### src/rtl/lsu_mem_ctrl.sv
// MEM-stage load/store unit: turns a load/store into one req/ack data-memory
// transaction, places bytes on the correct lanes and extends load results.
module lsu_mem_ctrl #(
    parameter int XLEN    = 32,
    parameter int TIMEOUT = 15
) (
    input  logic            CLK,
    input  logic            RST_N,
    input  logic            START,
    input  logic            WE,
    input  logic [1:0]      SIZE,
    input  logic            UNSIGNED,
    input  logic [XLEN-1:0] ADDR,
    input  logic [XLEN-1:0] WDATA,
    output logic            BUSY,
    output logic            DONE,
    output logic            ERR,
    output logic [XLEN-1:0] RDATA,
    output logic            MEM_REQ,
    output logic            MEM_WE,
    output logic [XLEN-1:0] MEM_ADDR,
    output logic [XLEN-1:0] MEM_WDATA,
    output logic [3:0]      MEM_BE,
    input  logic            MEM_ACK,
    input  logic [XLEN-1:0] MEM_RDATA
);

    typedef enum logic [1:0] {S_IDLE, S_REQ, S_RESP} state_t;

    typedef struct packed {
        logic            we;
        logic [1:0]      size;
        logic            uns;
        logic [XLEN-1:0] addr;
        logic [XLEN-1:0] wdata;
    } lsu_req_t;

    state_t          state, nxt;
    lsu_req_t        req_q;
    logic            err_q;
    logic [7:0]      cnt_q;
    logic [XLEN-1:0] rdata_q;

    logic            misalign;
    logic            tmo_hit;
    logic            in_req;
    logic [3:0]      be;
    logic [XLEN-1:0] lane_rd;
    logic [XLEN-1:0] ld_ext;

    assign misalign = (SIZE == 2'b11) ||
                      (SIZE == 2'b01 && ADDR[0]) ||
                      (SIZE == 2'b10 && ADDR[1:0] != 2'b00);

    // Last REQ cycle before giving up: the counter has seen TIMEOUT-1 idle cycles.
    assign tmo_hit = (cnt_q == 8'(TIMEOUT - 1));
    assign in_req  = (state == S_REQ);

    always_comb begin
        be = 4'b1111;
        case (req_q.size)
            2'b00:   be = 4'b0001 << req_q.addr[1:0];
            2'b01:   be = 4'b0011 << req_q.addr[1:0];
            default: be = 4'b1111;
        endcase
    end

    assign lane_rd = MEM_RDATA >> {req_q.addr[1:0], 3'b000};

    always_comb begin
        ld_ext = lane_rd;
        case (req_q.size)
            2'b00: ld_ext = req_q.uns ? {{(XLEN-8){1'b0}}, lane_rd[7:0]}
                                      : {{(XLEN-8){lane_rd[7]}}, lane_rd[7:0]};
            2'b01: ld_ext = req_q.uns ? {{(XLEN-16){1'b0}}, lane_rd[15:0]}
                                      : {{(XLEN-16){lane_rd[15]}}, lane_rd[15:0]};
            default: ld_ext = lane_rd;
        endcase
    end

    always_comb begin
        nxt = state;
        case (state)
            S_IDLE: if (START) nxt = misalign ? S_RESP : S_REQ;
            S_REQ:  if (MEM_ACK || tmo_hit) nxt = S_RESP;
            S_RESP: nxt = S_IDLE;
            default: nxt = S_IDLE;
        endcase
    end

    always_ff @(posedge CLK or negedge RST_N) begin
        if (!RST_N) state <= S_IDLE;
        else        state <= nxt;
    end

    always_ff @(posedge CLK or negedge RST_N) begin
        if (!RST_N) begin
            req_q   <= '0;
            err_q   <= 1'b0;
            cnt_q   <= 8'd0;
            rdata_q <= '0;
        end else begin
            case (state)
                S_IDLE: if (START) begin
                    req_q <= '{we: WE, size: SIZE, uns: UNSIGNED, addr: ADDR, wdata: WDATA};
                    err_q <= misalign;
                    cnt_q <= 8'd0;
                    if (misalign && !WE) rdata_q <= '0;
                end
                S_REQ: begin
                    // An ACK arriving in the timeout cycle still completes cleanly.
                    if (MEM_ACK) begin
                        err_q <= 1'b0;
                        if (!req_q.we) rdata_q <= ld_ext;
                    end else if (tmo_hit) begin
                        err_q <= 1'b1;
                        if (!req_q.we) rdata_q <= '0;
                    end else begin
                        cnt_q <= cnt_q + 8'd1;
                    end
                end
                default: ;
            endcase
        end
    end

    assign BUSY      = ((state == S_IDLE) && START) || in_req;
    assign DONE      = (state == S_RESP);
    assign ERR       = DONE && err_q;
    assign RDATA     = rdata_q;
    assign MEM_REQ   = in_req;
    assign MEM_WE    = in_req && req_q.we;
    assign MEM_ADDR  = in_req ? {req_q.addr[XLEN-1:2], 2'b00} : '0;
    assign MEM_WDATA = in_req ? (req_q.wdata << {req_q.addr[1:0], 3'b000}) : '0;
    assign MEM_BE    = in_req ? be : 4'b0000;

endmodule
### config.mk
export PLATFORM = ihp-sg13g2
export DESIGN_NAME = lsu_mem_ctrl
export DESIGN_NICKNAME = d
export VERILOG_FILES = /design/src/rtl/lsu_mem_ctrl.sv
export SDC_FILE = /design/constraint.sdc
export NUM_CORES = 1
export LEC_CHECK = 0
export ABC_CLOCK_PERIOD_IN_PS = 1850
export BUFFER_PORTS_ARGS = -buffer_cell sg13g2_buf_2
export CAP_MARGIN = 25
export CORE_MARGIN = 20
export CORE_UTILIZATION = 35
export DETAILED_ROUTE_END_ITERATION = 7
export PLACE_DENSITY = 0.61
export REMOVE_ABC_BUFFERS = 1
export SYNTH_ARGS = -nofsm -noshare
export SYNTH_HDL_FRONTEND = slang
export SYNTH_SLANG_ARGS = --single-unit
### constraint.sdc
create_clock -name CLK -period 1.85 [get_ports CLK]
set_input_delay 0.555 -clock CLK [delete_from_list [all_inputs] [get_ports CLK]]
set_output_delay 0.555 -clock CLK [all_outputs]
set_load 0.05 [all_outputs]
== Word level (Yosys, flattened, before mapping) ==
Cells that the tools add are included.

* Add/sub/neg operators: 1
* Equal/unequal tests: 14
* Shifts and indexed selects: 4
* Muxes and demuxes: 26
* Reductions and logical operators: 20

{| class="wikitable"
|+ Operators with widths
! kind !! count
|-
| 32-bit 2-to-1 mux || 10
|-
| 32-bit one-hot mux with 2 select lines || 2
|-
| 32-bit by 5-bit << shifter with 32-bit output || 1
|-
| 32-bit by 5-bit right shift with 32-bit output || 1
|-
| 8-bit 2-to-1 mux || 3
|-
| 8-bit one-hot mux with 2 select lines || 1
|-
| 2-bit inequality test, second input constant || 5
|-
| 8-bit by 1-bit adder with 8-bit output, second input constant || 1
|-
| 8-bit by 4-bit == test with 1-bit output, second input constant || 1
|-
| 4-bit one-hot mux with 2 select lines || 1
|-
| 2-bit by 1-bit == test with 1-bit output, second input constant || 3
|-
| 2-bit == test, second input constant || 3
|-
| 1-bit logical AND || 6
|-
| 2-bit 2-to-1 mux || 3
|-
| 5-bit AND reduction || 1
|-
| 2-bit logical NOT || 2
|-
| 1-bit logical OR || 4
|-
| 4-bit 2-to-1 mux || 1
|-
| 2-bit one-hot mux with 2 select lines || 1
|-
| 2-bit AND reduction || 2
|-
| 4-bit AND reduction || 1
|-
| 2-bit nonzero test || 2
|-
| 1-bit by 2-bit << shifter with 4-bit output, first input constant || 1
|-
| 2-bit by 2-bit << shifter with 4-bit output, first input constant || 1
|-
| other kinds (6) || 8
|}

* Bits in registers: 111
* Output and inout port bits: 105

== Longest topological paths before layout ==
Gate-level depths: netlist of the first run.

* Depth after elaboration: 8
* Gate-level depth with buffers: 9

== Worst setup path after synthesis of the first run ==
OpenSTA, ideal clock, no wires.

* Path type: flip-flop to output port
* Start: reg req_q[33] (netlist name)
* End: out MEM_WDATA[29]
* Arrival: 1.245 ns
* Setup slack: 0.050 ns
* Stages on the path, launching flop included: 7
* Path buffers: 3
* Cell sequence: dfrbpq_1 -> buf_4 -> buf_4 -> buf_1 -> mux2_1 -> nor2_1 -> nor3_1

* Word-level cells in the longest chain between the ends: 2

{| class="wikitable"
|+ RTL lines
! element !! RTL line !! source
|-
| start: declaration || 39 || <nowiki>lsu_req_t req_q;</nowiki>
|-
| start signal: assignment || 105 || <nowiki>req_q <= '{we: WE, size: SIZE, uns: UNSIGNED, addr: ADDR, wdata: WDATA};</nowiki>
|-
| 32-bit by 5-bit << shifter with 32-bit output || 134 || <nowiki>assign MEM_WDATA = in_req ? (req_q.wdata << {req_q.addr[1:0], 3'b000}) : '0;</nowiki>
|-
| 32-bit 2-to-1 mux || 134 ||
|-
| end: declaration || 22 || <nowiki>output logic [XLEN-1:0] MEM_WDATA,</nowiki>
|}

No other way between the ends.

== Final worst setup path of the first run ==
* Start: reg req_q[32] (netlist name)
* End: out MEM_WDATA[8]

Same word-level chain as after synthesis.

==> report_table.html, run 1 <==
<table>
<tr><th>Metric</th><th>Value</th></tr>
<tr><th colspan="2">Setup path</th></tr>
<tr><td>WS Path Type</td><td>flip-flop to output port</td></tr>
<tr><td>Crit path DAT</td><td>1.22 ns</td></tr>
<tr><td>Worst setup slack for register-to-register paths</td><td>0.32 ns</td></tr>
<tr><td>WP data required</td><td>1.29 ns</td></tr>
<tr><td>Startpoint types</td><td>flip-flop</td></tr>
<tr><td>Biggest fanout along the worst timing path</td><td>7</td></tr>
<tr><td>Kind of end point of the critical path</td><td>output port</td></tr>
<tr><th colspan="2">Global route</th></tr>
<tr><td>Number of global-route vias before repair</td><td>5222</td></tr>
<tr><td>Wire length of the first global-routing pass</td><td>38800 um</td></tr>
<tr><td>GRT Metal4 Usage</td><td>0%</td></tr>
<tr><td>Global routing Metal2 resource utilization</td><td>19.2%</td></tr>
<tr><td>Number of antenna violations at the first check in global routing</td><td>0</td></tr>
<tr><td>GRT Metal3 Usage</td><td>12.3%</td></tr>
<tr><td>Pin count of the biggest net entering global routing</td><td>17</td></tr>
<tr><td>GR Overflow Total</td><td>0</td></tr>
<tr><td>Overall global routing resource usage</td><td>7.71%</td></tr>
<tr><td>Gr busiest metal</td><td>Metal2</td></tr>
<tr><th colspan="2">Run status</th></tr>
<tr><td>Violations in the final reports</td><td>fanout limit</td></tr>
<tr><td>Outcome</td><td>finished, violations left</td></tr>
<tr><th colspan="2">Finish</th></tr>
<tr><td>Count of antenna diodes in the layout</td><td>0</td></tr>
<tr><td>Leading cell types in the layout, fill and taps excluded</td><td>buf_2, dfrbpq_1, mux2_1</td></tr>
<tr><td>Fraction of layout instances using a drive strength above 1</td><td>31.9%</td></tr>
<tr><td>Area overhead of the layout relative to synthesis</td><td>29.3%</td></tr>
<tr><td>Fin util</td><td>46.7%</td></tr>
<tr><td>Nets</td><td>962</td></tr>
<tr><td>Most common cell after layout, fill and taps aside</td><td>buf_2</td></tr>
<tr><th colspan="2">Clock network</th></tr>
<tr><td>Total CTS buffers</td><td>17</td></tr>
<tr><td>Clock Latency Late Sink</td><td>0.30 ns</td></tr>
<tr><td>H-tree levels</td><td>4</td></tr>
<tr><td>Number of buffers between clock root and the deepest sink</td><td>2</td></tr>
<tr><td>Post-CTS clock slew at the launch and capture registers of the worst setup and hold paths</td><td>0.03 ns</td></tr>
<tr><td>Hold_buf cts</td><td>0</td></tr>
<tr><td>Number of post-CTS setup repair buffers</td><td>0</td></tr>
<tr><td>Number of clock sinks</td><td>111</td></tr>
<tr><td>CTS root buffer</td><td>buf_8</td></tr>
<tr><td>CTS tree</td><td>built</td></tr>
<tr><th colspan="2">Min path</th></tr>
<tr><td>Path class of the lowest-slack min-delay path</td><td>flip-flop to flip-flop</td></tr>
<tr><th colspan="2">Power</th></tr>
<tr><td>Comb pwr share</td><td>31.7%</td></tr>
<tr><td>VDD IR max</td><td>5.88 mV</td></tr>
<tr><td>Leakage power total</td><td>1080 nW</td></tr>
<tr><td>Switching power total</td><td>0.00269 W</td></tr>
<tr><td>Switching Share</td><td>28.4%</td></tr>
<tr><td>Pwr dens</td><td>684 nW/um2</td></tr>
<tr><td>Part of the power in registers</td><td>47.5%</td></tr>
<tr><td>Clock network fraction of total power</td><td>20.9%</td></tr>
<tr><td>Cell-internal power</td><td>0.00677 W</td></tr>
<tr><th colspan="2">Timing</th></tr>
<tr><td>Headroom to the max-slew limit</td><td>85.5%</td></tr>
<tr><td>Final Cycle Share</td><td>95.9%</td></tr>
<tr><td>Setup Total Neg Slack</td><td>0 ns</td></tr>
<tr><td>Final hold violation count</td><td>0</td></tr>
<tr><td>Unrepaired setup endpoints after global routing</td><td>yes</td></tr>
<tr><td>Slew at the pin closest to its max-slew limit</td><td>0.364 ns</td></tr>
<tr><td>Peak clock frequency supported by timing</td><td>564 MHz</td></tr>
<tr><td>Final period demand of the worst path</td><td>1.77 ns</td></tr>
<tr><td>Final clock skew</td><td>0.00358 ns</td></tr>
<tr><td>Pins over their fanout limit</td><td>1</td></tr>
<tr><td>Max Transition Viols Final</td><td>0</td></tr>
<tr><td>Final setup violation count</td><td>0</td></tr>
<tr><th colspan="2">Routing</th></tr>
<tr><td>Vias per cell</td><td>5.79</td></tr>
<tr><td>Drt pass-1 iters</td><td>4</td></tr>
<tr><td>Detailed-route DRC error count</td><td>0</td></tr>
<tr><td>Antenna viol nets, final</td><td>0</td></tr>
<tr><td>Number of design-rule violations left by the first detailed-router iteration</td><td>256</td></tr>
<tr><td>Routed via count</td><td>4959</td></tr>
<tr><td>Wire length per cell</td><td>31.5 um</td></tr>
<tr><td>Post-detailed-routing wire length</td><td>27000 um</td></tr>
<tr><th colspan="2">Floorplanning</th></tr>
<tr><td>Number of primary I/O pins</td><td>209</td></tr>
<tr><td>Die Footprint</td><td>46100 um2</td></tr>
<tr><td>Inserted tap cell count</td><td>0</td></tr>
<tr><td>Placeable Area</td><td>29600 um2</td></tr>
<tr><td>Initial core utilization</td><td>36.1%</td></tr>
<tr><td>Die width</td><td>215 um</td></tr>
<tr><td>Die boundary height</td><td>215 um</td></tr>
<tr><td>Number of rows in the core area</td><td>45</td></tr>
<tr><th colspan="2">Placement</th></tr>
<tr><td>Port bufs</td><td>206</td></tr>
<tr><td>HPWL reported at the end of detailed placement</td><td>21900 um</td></tr>
<tr><td>Routability congestion estimate from global placement</td><td>0.586</td></tr>
<tr><th colspan="2">Synth</th></tr>
<tr><td>Mapped cell area</td><td>10700 um2</td></tr>
<tr><td>Post-synthesis cell count</td><td>587</td></tr>
<tr><td>Mean Syn Cell Area</td><td>18.2 um2</td></tr>
<tr><td>Prevailing post-synth register cell</td><td>dfrbpq_1</td></tr>
<tr><td>Number of storage elements in the synthesis netlist</td><td>111</td></tr>
<tr><td>Number of warnings reported in the yosys synthesis log</td><td>1</td></tr>
<tr><td>Portion of the post-synthesis area used by sequential elements</td><td>50.9%</td></tr>
<tr><td>Distinct cells, synth</td><td>34</td></tr>
<tr><th colspan="2">Run</th></tr>
<tr><td>Total of max-cap violations</td><td>0</td></tr>
</table>
[worst max-delay path: stages (launching register included)]
cell and delay (ns):
dfrbpq_1 0.26, buf_2 0.16, buf_2 0.13, and2_1 0.10, a21oi_1 0.04, nor2_1 0.09
buf_4 0.15
[power groups by stage]
stage / sequential (W) / clock [W] / combinational [W]
after floorplan: 0.00474 / 0 / 0.00176
after global placement: 0.00452 / 0 / 0.00290
after detailed placement: 0.00452 / 0 / 0.00290
after CTS: 0.00450 / 0.00201 / 0.00293
after global routing: 0.00456 / 0.00209 / 0.00323
final: 0.00449 / 0.00197 / 0.00300
[state kept, by name, indices dropped and copies added (netlist names)]
| register | flops |
|---|---|
| req_q | 68 |
| RDATA | 32 |
| cnt_q | 8 |
| state | 2 |
| err_q | 1 |
[synthesized netlist by cell type (2+ instances only)]
cell type    n  area share (%)
a21oi_1     37             3.1
a22oi_1     16             1.6
and2_1      56             4.8
buf_1       16             1.1
buf_2       18             1.5
buf_4        9             1.2
buf_8        5             1.1
dfrbpq_1   111              51
inv_1       22             1.1
mux2_1      98              17
nand2_1     24             1.6
nand2b_1    20             1.7
nand3_1      5            0.42
nand3b_1     2            0.24
nand4_1     12             1.2
nor2_1      49             3.3
nor2_2       2            0.20
nor2b_1      2            0.17
nor3_1       9            0.76
o21ai_1     55             4.7
xor2_1       6            0.81
[metrics by stage]
step	cells	hold slack (ns)	cell area, um2	worst slack, ns	total power [W]
detailed placement	839	0.283	12800	0.121	0.00743
finish	857	0.286	13800	0.0766	0.00946
floorplan	540	0.281	10200	-0.586	0.00650
global placement	839	0.285	12800	0.149	0.00742
CTS	857	0.292	13600	0.00387	0.00944
global route	857	0.300	13800	-0.0101	0.00988
[layout make-up]
cell class	count	area [um2]
flip-flops and latches	111	5440
clock inverters	1	5.44
multi-input cells	404	4630
fillers	1766	15800
repair buffers	299	2860
inverters	23	132
clock buffers	17	749
tie cells	2	14.5
[cell families (layout without fill, tap and decap cells)]
kind of cell	Yosys count	after routing	share of synthesized area (%)
other	1	2	0.0679
xor gates and xnor gates	7	7	0.950
AOI/OAI and AO/OA	111	111	9.82
muxes	99	99	17.0
DFF	111	111	50.9
buffers and inverters	71	340	6.13
and+or+nand+nor	187	187	15.2
[path summary, 6_finish.rpt]
kind / to / cells after the start / from
setup / recovery: MEM_WDATA[8] / 6 / req_q[32]
hold / removal: RDATA[25] / 2 / RDATA[25]
setup reg to reg: RDATA[0] / 9 / req_q[33]
hold reg to reg: RDATA[25] / 2 / RDATA[25]
max in group asynchronous: RDATA[2] / 3 / RST_N
min in group asynchronous: req_q[4] / 1 / RST_N
[timing repair]
action,4_1_cts,5_1_grt
pin swaps,0,1
setup endpoints to repair,50,52
resized for setup,14,44
[routing by layer]
metal | vias up | routed length [um]
Metal2 | 2234 | 14400
Metal3 | 89 | 12100
Metal4 | 2 | 455
Metal5 | - | 2
Metal1 | 2634 | -
Power figures use the tool's default switching activity.
==> run 2, diff against run 1 <==
Settings changed: CELL_PAD_IN_SITES_DETAIL_PLACEMENT set to 0, CELL_PAD_IN_SITES_GLOBAL_PLACEMENT set to 2, CTS_CLUSTER_DIAMETER set to 200, PLACE_DENSITY 0.61 to 0.87, TNS_END_PERCENT set to 30.
==> report_table.html, run 2 (synthesis results as in run 1) <==
<table>
<tr><th>Metric</th><th>Value</th></tr>
<tr><th colspan="2">Run status</th></tr>
<tr><td>Outcome</td><td>finished, violations left</td></tr>
<tr><td>Violations in the final reports</td><td>fanout limit</td></tr>
<tr><th colspan="2">Setup path</th></tr>
<tr><td>Worst setup slack for register-to-register paths</td><td>0.33 ns (about the same)</td></tr>
<tr><td>Startpoint types</td><td>flip-flop</td></tr>
<tr><td>Endpoint of the most critical register-to-register path</td><td>RDATA[4]</td></tr>
<tr><td>Start point of the critical path</td><td>state[1]</td></tr>
<tr><td>WP data required</td><td>1.29 ns (about the same)</td></tr>
<tr><td>Crit path DAT</td><td>1.23 ns (about the same)</td></tr>
<tr><td>WS Path Type</td><td>flip-flop to output port</td></tr>
<tr><td>Kind of end point of the critical path</td><td>output port</td></tr>
<tr><td>Biggest fanout along the worst timing path</td><td>4 (-3)</td></tr>
<tr><td>Count of cells along the worst register-to-register path</td><td>8 (-1)</td></tr>
<tr><td>Worst setup path end</td><td>MEM_WDATA[7]</td></tr>
<tr><td>Reg-to-reg critical path startpoint</td><td>req_q[33]</td></tr>
<tr><th colspan="2">Finish</th></tr>
<tr><td>Nets</td><td>960 (-0.21%)</td></tr>
<tr><td>Flip-flop count of the largest register, all copies and words added</td><td>68 (unchanged)</td></tr>
<tr><td>Final std cells w/o fill</td><td>855 (-0.23%)</td></tr>
<tr><td>Count of antenna diodes in the layout</td><td>0 (unchanged)</td></tr>
<tr><td>Area overhead of the layout relative to synthesis</td><td>28.6%</td></tr>
<tr><td>Leading cell types in the layout, fill and taps excluded</td><td>buf_2, dfrbpq_1, mux2_1</td></tr>
<tr><td>Register ranked first by flip-flop count</td><td>req_q</td></tr>
<tr><td>Filler cell count in the final layout</td><td>1777 (+0.62%)</td></tr>
<tr><td>Fraction of layout instances using a drive strength above 1</td><td>31.0% (-0.86 points)</td></tr>
<tr><td>Most common cell after layout, fill and taps aside</td><td>buf_2</td></tr>
<tr><th colspan="2">Timing</th></tr>
<tr><td>Peak clock frequency supported by timing</td><td>559 MHz (-0.82%)</td></tr>
<tr><td>Final clock skew</td><td>0.0138 ns (+0.0102 ns)</td></tr>
<tr><td>Final hold violation count</td><td>0 (unchanged)</td></tr>
<tr><td>Unrepaired setup endpoints after global routing</td><td>yes</td></tr>
<tr><td>Slew at the pin closest to its max-slew limit</td><td>0.383 ns (+0.0189 ns)</td></tr>
<tr><td>Max Transition Viols Final</td><td>0 (unchanged)</td></tr>
<tr><td>Pins over their fanout limit</td><td>1 (unchanged)</td></tr>
<tr><td>Final Cycle Share</td><td>96.7% (+0.79 points)</td></tr>
<tr><td>Final setup violation count</td><td>0 (unchanged)</td></tr>
<tr><td>Final period demand of the worst path</td><td>1.79 ns (+0.0146 ns)</td></tr>
<tr><td>Headroom to the max-slew limit</td><td>84.7% (-0.76 points)</td></tr>
<tr><th colspan="2">Floorplanning</th></tr>
<tr><td>Die Footprint</td><td>46100 um2 (unchanged)</td></tr>
<tr><td>Die boundary height</td><td>215 um (unchanged)</td></tr>
<tr><td>Number of rows in the core area</td><td>45 (unchanged)</td></tr>
<tr><td>Initial core utilization</td><td>36.1% (unchanged)</td></tr>
<tr><td>Inserted tap cell count</td><td>0 (unchanged)</td></tr>
<tr><td>Die width</td><td>215 um (unchanged)</td></tr>
<tr><td>Number of primary I/O pins</td><td>209 (unchanged)</td></tr>
<tr><td>Placeable Area</td><td>29600 um2 (unchanged)</td></tr>
<tr><th colspan="2">Global route</th></tr>
<tr><td>Number of global-route vias before repair</td><td>5475 (+4.8%)</td></tr>
<tr><td>Wire length of the first global-routing pass</td><td>40900 um (+5.5%)</td></tr>
<tr><td>Number of antenna violations at the first check in global routing</td><td>0 (unchanged)</td></tr>
<tr><td>Overall global routing resource usage</td><td>7.94% (+0.23 points)</td></tr>
<tr><td>Pin count of the biggest net entering global routing</td><td>17 (unchanged)</td></tr>
<tr><td>GR Overflow Total</td><td>0 (unchanged)</td></tr>
<tr><th colspan="2">Power</th></tr>
<tr><td>VDD IR max</td><td>10.2 mV (+73%)</td></tr>
<tr><td>Comb pwr share</td><td>31.6% (about the same)</td></tr>
<tr><td>PnR Total Power</td><td>0.00945 W (-0.12%)</td></tr>
<tr><td>Clock network fraction of total power</td><td>20.9% (about the same)</td></tr>
<tr><td>Pwr dens</td><td>687 nW/um2 (+0.45%)</td></tr>
<tr><td>Switching power total</td><td>0.00271 W (+1.0%)</td></tr>
<tr><td>Cell-internal power</td><td>0.00673 W (-0.56%)</td></tr>
<tr><td>Leakage power total</td><td>1080 nW (about the same)</td></tr>
<tr><td>Switching Share</td><td>28.7% (+0.32 points)</td></tr>
<tr><td>Part of the power in registers</td><td>47.5% (about the same)</td></tr>
<tr><th colspan="2">Routing</th></tr>
<tr><td>Drt pass-1 iters</td><td>4 (unchanged)</td></tr>
<tr><td>Wire length per cell</td><td>32.4 um (+3.0%)</td></tr>
<tr><td>Vias per cell</td><td>5.91 (+2.2%)</td></tr>
<tr><td>Detailed-route DRC error count</td><td>0 (unchanged)</td></tr>
<tr><td>Number of design-rule violations left by the first detailed-router iteration</td><td>166 (-35%)</td></tr>
<tr><td>Post-detailed-routing wire length</td><td>27700 um (+2.7%)</td></tr>
<tr><td>Routed via count</td><td>5054 (+1.9%)</td></tr>
<tr><td>Antenna viol nets, final</td><td>0 (unchanged)</td></tr>
<tr><th colspan="2">Min path</th></tr>
<tr><td>Path class of the lowest-slack min-delay path</td><td>flip-flop to flip-flop</td></tr>
<tr><th colspan="2">Clock network</th></tr>
<tr><td>Number of clock sinks</td><td>111 (unchanged)</td></tr>
<tr><td>H-tree levels</td><td>4 (unchanged)</td></tr>
<tr><td>CTS root buffer</td><td>buf_8</td></tr>
<tr><td>Total CTS buffers</td><td>17 (unchanged)</td></tr>
<tr><td>Number of buffers between clock root and the deepest sink</td><td>2 (unchanged)</td></tr>
<tr><td>Post-CTS clock slew at the launch and capture registers of the worst setup and hold paths</td><td>0.03 ns (about the same)</td></tr>
<tr><td>Clock Latency Late Sink</td><td>0.31 ns (about the same)</td></tr>
<tr><td>Hold_buf cts</td><td>0 (unchanged)</td></tr>
<tr><td>CTS tree</td><td>built</td></tr>
<tr><th colspan="2">Placement</th></tr>
<tr><td>HPWL reported at the end of detailed placement</td><td>23100 um (+5.4%)</td></tr>
<tr><td>Total placed cells including tap cells</td><td>831 (-0.95%)</td></tr>
<tr><td>Port bufs</td><td>206 (unchanged)</td></tr>
<tr><td>Routability congestion estimate from global placement</td><td>0.558 (-4.9%)</td></tr>
<tr><th colspan="2">Run</th></tr>
<tr><td>Total of max-cap violations</td><td>0 (unchanged)</td></tr>
</table>
-- run 2: worst max-delay path, cell delays in order, from the launching register on --
cell	delay, ns
dfrbpq_2	0.19
nand2b_2	0.14
inv_4	0.05
nand2b_1	0.08
nor2_2	0.14
buf_1	0.11
and2_1	0.10
buf_4	0.12
-- run 2: stage by stage --
step	util (%)	setup TNS [ns]	worst slack (ns)	hold slack [ns]	instance area [um2]
4_1_cts	45.7	-0.194	-0.0249	0.293	13500
5_1_grt	46.4	-0.221	-0.0345	0.313	13800
3_3_place_gp	42.9	0	0.142	0.280	12700
3_5_place_dp	42.9	0	0.0674	0.283	12700
2_1_floorplan	-	-46.27	-0.586	0.281	10200
6_report	46.4	0	0.0620	0.294	13800
-- run 2: repair_timing --
item	CTS	global route
setup buffers	3	3
setup endpoints to repair	48	59
gates resized for setup	16	35
pin swaps	1	1
-- run 2: area by class of cell --
type	instances	area (um2)	share of cell area, %
sequential	111	5440	39.6
multi-input combinational	404	4630	33.7
timing repair buffer	297	2780	20.2
clock buffer	17	749	5.45
inverter	23	131	0.950
tie	2	14.5	0.106
clock inverter	1	5.44	0.0396
-- run 2: worst min-delay path by stage --
stage / endpoint / slack (ns) / start / cells after the start
floorplan: cnt_q[0] / 0.28 / cnt_q[0] / 1
global placement: RDATA[29] / 0.28 / RDATA[29] / 2
detailed placement: RDATA[28] / 0.28 / RDATA[28] / 2
CTS: RDATA[28] / 0.29 / RDATA[28] / 2
global route: RDATA[24] / 0.31 / RDATA[24] / 2
finish: RDATA[28] / 0.29 / RDATA[28] / 2
-- run 2: power groups by stage --
| stage | Combinational (W) | Sequential [W] | Clock, W |
|---|---|---|---|
| final | 0.00298 | 0.00449 | 0.00198 |
| after global routing | 0.00322 | 0.00456 | 0.00211 |
| after CTS | 0.00293 | 0.00450 | 0.00201 |
| after detailed placement | 0.00290 | 0.00452 | 0 |
| after global placement | 0.00286 | 0.00450 | 0 |
| after floorplan | 0.00176 | 0.00474 | 0 |
-- run 2: metal layers --
| metal | wire length (um) | vias up | track usage [%] |
|---|---|---|---|
| Metal1 | - | 2638 | - |
| Metal2 | 15700 | 2347 | 20.8 |
| Metal3 | 11700 | 69 | 11.9 |
| Metal4 | 359 | 0 | 0 |
| Metal5 | 0 | - | 0 |
==> run 3, diff against run 2 <==
Settings changed: PLACE_DENSITY 0.87 to 0.9.
==> report_table.html, run 3 (synthesis results as in run 1) <==
<table>
<tr><th>Metric</th><th>Value</th></tr>
<tr><th colspan="2">Run status</th></tr>
<tr><td>Outcome</td><td>finished, violations left</td></tr>
<tr><td>Violations in the final reports</td><td>fanout limit</td></tr>
<tr><th colspan="2">Setup path</th></tr>
<tr><td>Critical path cell sequence</td><td>nand2b_2 &gt; buf_2 &gt; buf_2 &gt; nor3_1 &gt; buf_2</td></tr>
<tr><td>Buf+Inv Stages, Crit Path</td><td>3 (unchanged)</td></tr>
<tr><td>Biggest fanout along the worst timing path</td><td>7 (+3)</td></tr>
<tr><td>WP data required</td><td>1.29 ns (about the same)</td></tr>
<tr><td>Crit path DAT</td><td>1.22 ns (about the same)</td></tr>
<tr><td>Most Frequent Cell on Critical Path</td><td>buf_2</td></tr>
<tr><td>Worst path top cell family by delay</td><td>buffers and inverters</td></tr>
<tr><td>Startpoint types</td><td>flip-flop</td></tr>
<tr><td>WS Path Type</td><td>flip-flop to output port</td></tr>
<tr><td>Slowest cell on crit path</td><td>dfrbpq_2</td></tr>
<tr><td>Stage delay of the slowest cell on the critical path</td><td>0.20 ns (about the same)</td></tr>
<tr><td>Kind of end point of the critical path</td><td>output port</td></tr>
<tr><th colspan="2">Clock network</th></tr>
<tr><td>Post-CTS clock slew at the launch and capture registers of the worst setup and hold paths</td><td>0.03 ns (about the same)</td></tr>
<tr><td>Hold_buf cts</td><td>0 (unchanged)</td></tr>
<tr><td>CTS tree</td><td>built</td></tr>
<tr><td>Number of clock sinks</td><td>111 (unchanged)</td></tr>
<tr><td>H-tree levels</td><td>4 (unchanged)</td></tr>
<tr><td>Number of buffers between clock root and the deepest sink</td><td>2 (unchanged)</td></tr>
<tr><td>CTS root buffer</td><td>buf_8</td></tr>
<tr><td>Total CTS buffers</td><td>17 (unchanged)</td></tr>
<tr><td>Clock Latency Late Sink</td><td>0.30 ns (about the same)</td></tr>
<tr><th colspan="2">Global route</th></tr>
<tr><td>Number of antenna violations at the first check in global routing</td><td>0 (unchanged)</td></tr>
<tr><td>Number of global-route vias before repair</td><td>5293 (-3.3%)</td></tr>
<tr><td>Pin count of the biggest net entering global routing</td><td>17 (unchanged)</td></tr>
<tr><td>Wire length of the first global-routing pass</td><td>38900 um (-4.9%)</td></tr>
<tr><td>GR Overflow Total</td><td>0 (unchanged)</td></tr>
<tr><td>Overall global routing resource usage</td><td>7.66% (-0.28 points)</td></tr>
<tr><th colspan="2">Power</th></tr>
<tr><td>Pwr dens</td><td>687 nW/um2 (about the same)</td></tr>
<tr><td>VDD IR max</td><td>5.67 mV (-44%)</td></tr>
<tr><td>PnR Total Power</td><td>0.00944 W (about the same)</td></tr>
<tr><td>Leakage power total</td><td>1080 nW (about the same)</td></tr>
<tr><th colspan="2">Floorplanning</th></tr>
<tr><td>Die width</td><td>215 um (unchanged)</td></tr>
<tr><td>Die Footprint</td><td>46100 um2 (unchanged)</td></tr>
<tr><td>Placeable Area</td><td>29600 um2 (unchanged)</td></tr>
<tr><td>Initial core utilization</td><td>36.1% (unchanged)</td></tr>
<tr><td>Inserted tap cell count</td><td>0 (unchanged)</td></tr>
<tr><td>Die boundary height</td><td>215 um (unchanged)</td></tr>
<tr><td>Number of rows in the core area</td><td>45 (unchanged)</td></tr>
<tr><td>Number of primary I/O pins</td><td>209 (unchanged)</td></tr>
<tr><th colspan="2">Placement</th></tr>
<tr><td>Worst slack after detailed placement</td><td>0.125 ns (+0.0577 ns)</td></tr>
<tr><td>Total placed cells including tap cells</td><td>833 (+0.24%)</td></tr>
<tr><td>HPWL reported at the end of detailed placement</td><td>22100 um (-4.1%)</td></tr>
<tr><td>Port bufs</td><td>206 (unchanged)</td></tr>
<tr><td>Placement Cell Area</td><td>12700 um2 (+0.24%)</td></tr>
<tr><td>Routability congestion estimate from global placement</td><td>0.554 (-0.56%)</td></tr>
<tr><th colspan="2">Timing</th></tr>
<tr><td>Final period demand of the worst path</td><td>1.77 ns (-0.0160 ns)</td></tr>
<tr><td>Final clock skew</td><td>0.00306 ns (-0.0107 ns)</td></tr>
<tr><td>Final setup violation count</td><td>0 (unchanged)</td></tr>
<tr><td>Pins over their fanout limit</td><td>1 (unchanged)</td></tr>
<tr><td>Max Transition Viols Final</td><td>0 (unchanged)</td></tr>
<tr><td>Headroom to the max-slew limit</td><td>81.6% (-3.1 points)</td></tr>
<tr><td>Final Cycle Share</td><td>95.8% (-0.87 points)</td></tr>
<tr><td>Peak clock frequency supported by timing</td><td>564 MHz (+0.91%)</td></tr>
<tr><td>Slew at the pin closest to its max-slew limit</td><td>0.461 ns (+0.0776 ns)</td></tr>
<tr><td>Crit path setup slack, layout</td><td>0.0780 ns (+0.0160 ns)</td></tr>
<tr><td>Final hold violation count</td><td>0 (unchanged)</td></tr>
<tr><td>Unrepaired setup endpoints after global routing</td><td>yes</td></tr>
<tr><th colspan="2">Finish</th></tr>
<tr><td>Area overhead of the layout relative to synthesis</td><td>28.6% (about the same)</td></tr>
<tr><td>Count of antenna diodes in the layout</td><td>0 (unchanged)</td></tr>
<tr><td>Fraction of layout instances using a drive strength above 1</td><td>30.9% (-0.045 points)</td></tr>
<tr><td>Filler cell count in the final layout</td><td>1781 (+0.23%)</td></tr>
<tr><td>Final std cells w/o fill</td><td>853 (-0.23%)</td></tr>
<tr><td>Register ranked first by flip-flop count</td><td>req_q</td></tr>
<tr><td>Fin util</td><td>46.4% (about the same)</td></tr>
<tr><td>Most common cell after layout, fill and taps aside</td><td>buf_2</td></tr>
<tr><td>Nets</td><td>958 (-0.21%)</td></tr>
<tr><td>Post-Layout Inst Area</td><td>13700 um2 (about the same)</td></tr>
<tr><td>Flip-flop count of the largest register, all copies and words added</td><td>68 (unchanged)</td></tr>
<tr><td>Leading cell types in the layout, fill and taps excluded</td><td>buf_2, dfrbpq_1, mux2_1</td></tr>
<tr><th colspan="2">Routing</th></tr>
<tr><td>Wire length per cell</td><td>31.6 um (-2.5%)</td></tr>
<tr><td>Post-detailed-routing wire length</td><td>26900 um (-2.8%)</td></tr>
<tr><td>Routed via count</td><td>4934 (-2.4%)</td></tr>
<tr><td>Detailed-route DRC error count</td><td>0 (unchanged)</td></tr>
<tr><td>Drt pass-1 iters</td><td>4 (unchanged)</td></tr>
<tr><td>Number of design-rule violations left by the first detailed-router iteration</td><td>191 (+15%)</td></tr>
<tr><td>Vias per cell</td><td>5.78 (-2.1%)</td></tr>
<tr><td>Antenna viol nets, final</td><td>0 (unchanged)</td></tr>
<tr><th colspan="2">Run</th></tr>
<tr><td>Total of max-cap violations</td><td>0 (unchanged)</td></tr>
<tr><th colspan="2">Min path</th></tr>
<tr><td>Path class of the lowest-slack min-delay path</td><td>flip-flop to flip-flop</td></tr>
</table>
[run 3: repair_timing]
| item | CTS | global route |
|---|---|---|
| endpoints found under the setup margin | 37 | 50 |
| setup buffers | 2 | 0 |
| cloned | 0 | 0 |
| gates resized for setup | 15 | 33 |
| pin swaps | 1 | 1 |
[run 3: cell type report]
cell class	count	area [um2]	share of cell area, %
flip-flops and latches	111	5440	39.6
clock inverters	1	5.44	0.0396
tie cells	2	14.5	0.106
multi-input cells	404	4620	33.6
clock buffers	17	749	5.45
inverters	23	132	0.963
repair buffers	295	2790	20.3
[run 3: path summary, 6_finish.rpt]
kind                            from       endpoint  slack, ns  depth (start not counted)
max                         state[1]  MEM_WDATA[29]       0.08                          5
min                        RDATA[21]      RDATA[21]       0.29                          2
max reg2reg                req_q[33]      RDATA[22]       0.28                          8
min reg2reg                RDATA[21]      RDATA[21]       0.29                          2
max in group asynchronous      RST_N      req_q[15]       0.85                          3
min in group asynchronous      RST_N      req_q[64]       0.69                          2
[run 3: worst reg2reg max path, stage by stage (launching register included)]
cell	delay, ns
dfrbpq_2	0.25
buf_1	0.18
buf_1	0.20
mux2_1	0.21
nand4_1	0.06
nand3_1	0.20
buf_1	0.19
a21oi_1	0.10
o21ai_1	0.06
[run 3: per-stage QoR]
step	hold slack, ns	setup TNS, ns
finish	0.289	0
global route	0.307	-0.0322
CTS	0.291	0
detailed placement	0.286	0
global placement	0.283	0
floorplan	0.281	-46.27
[run 3: layer usage]
| layer | GRT usage [%] | wire [um] | up-vias | part of all wire, % |
|---|---|---|---|---|
| Metal2 | 18.6 | 14400 | 2251 | 54 |
| Metal1 | - | - | 2633 | - |
| Metal5 | 0 | 0 | - | 0 |
| Metal4 | 0 | 253 | 0 | 0.94 |
| Metal3 | 12.6 | 12300 | 50 | 46 |
[run 3: where the power goes]
group | total, W | switching [W] | internal, W
registers | 0.00449 | 0.000309 | 0.00418
clock network | 0.00196 | 0.000661 | 0.00130
logic | 0.00299 | 0.00172 | 0.00127
total | 0.00944 | 0.00269 | 0.00675
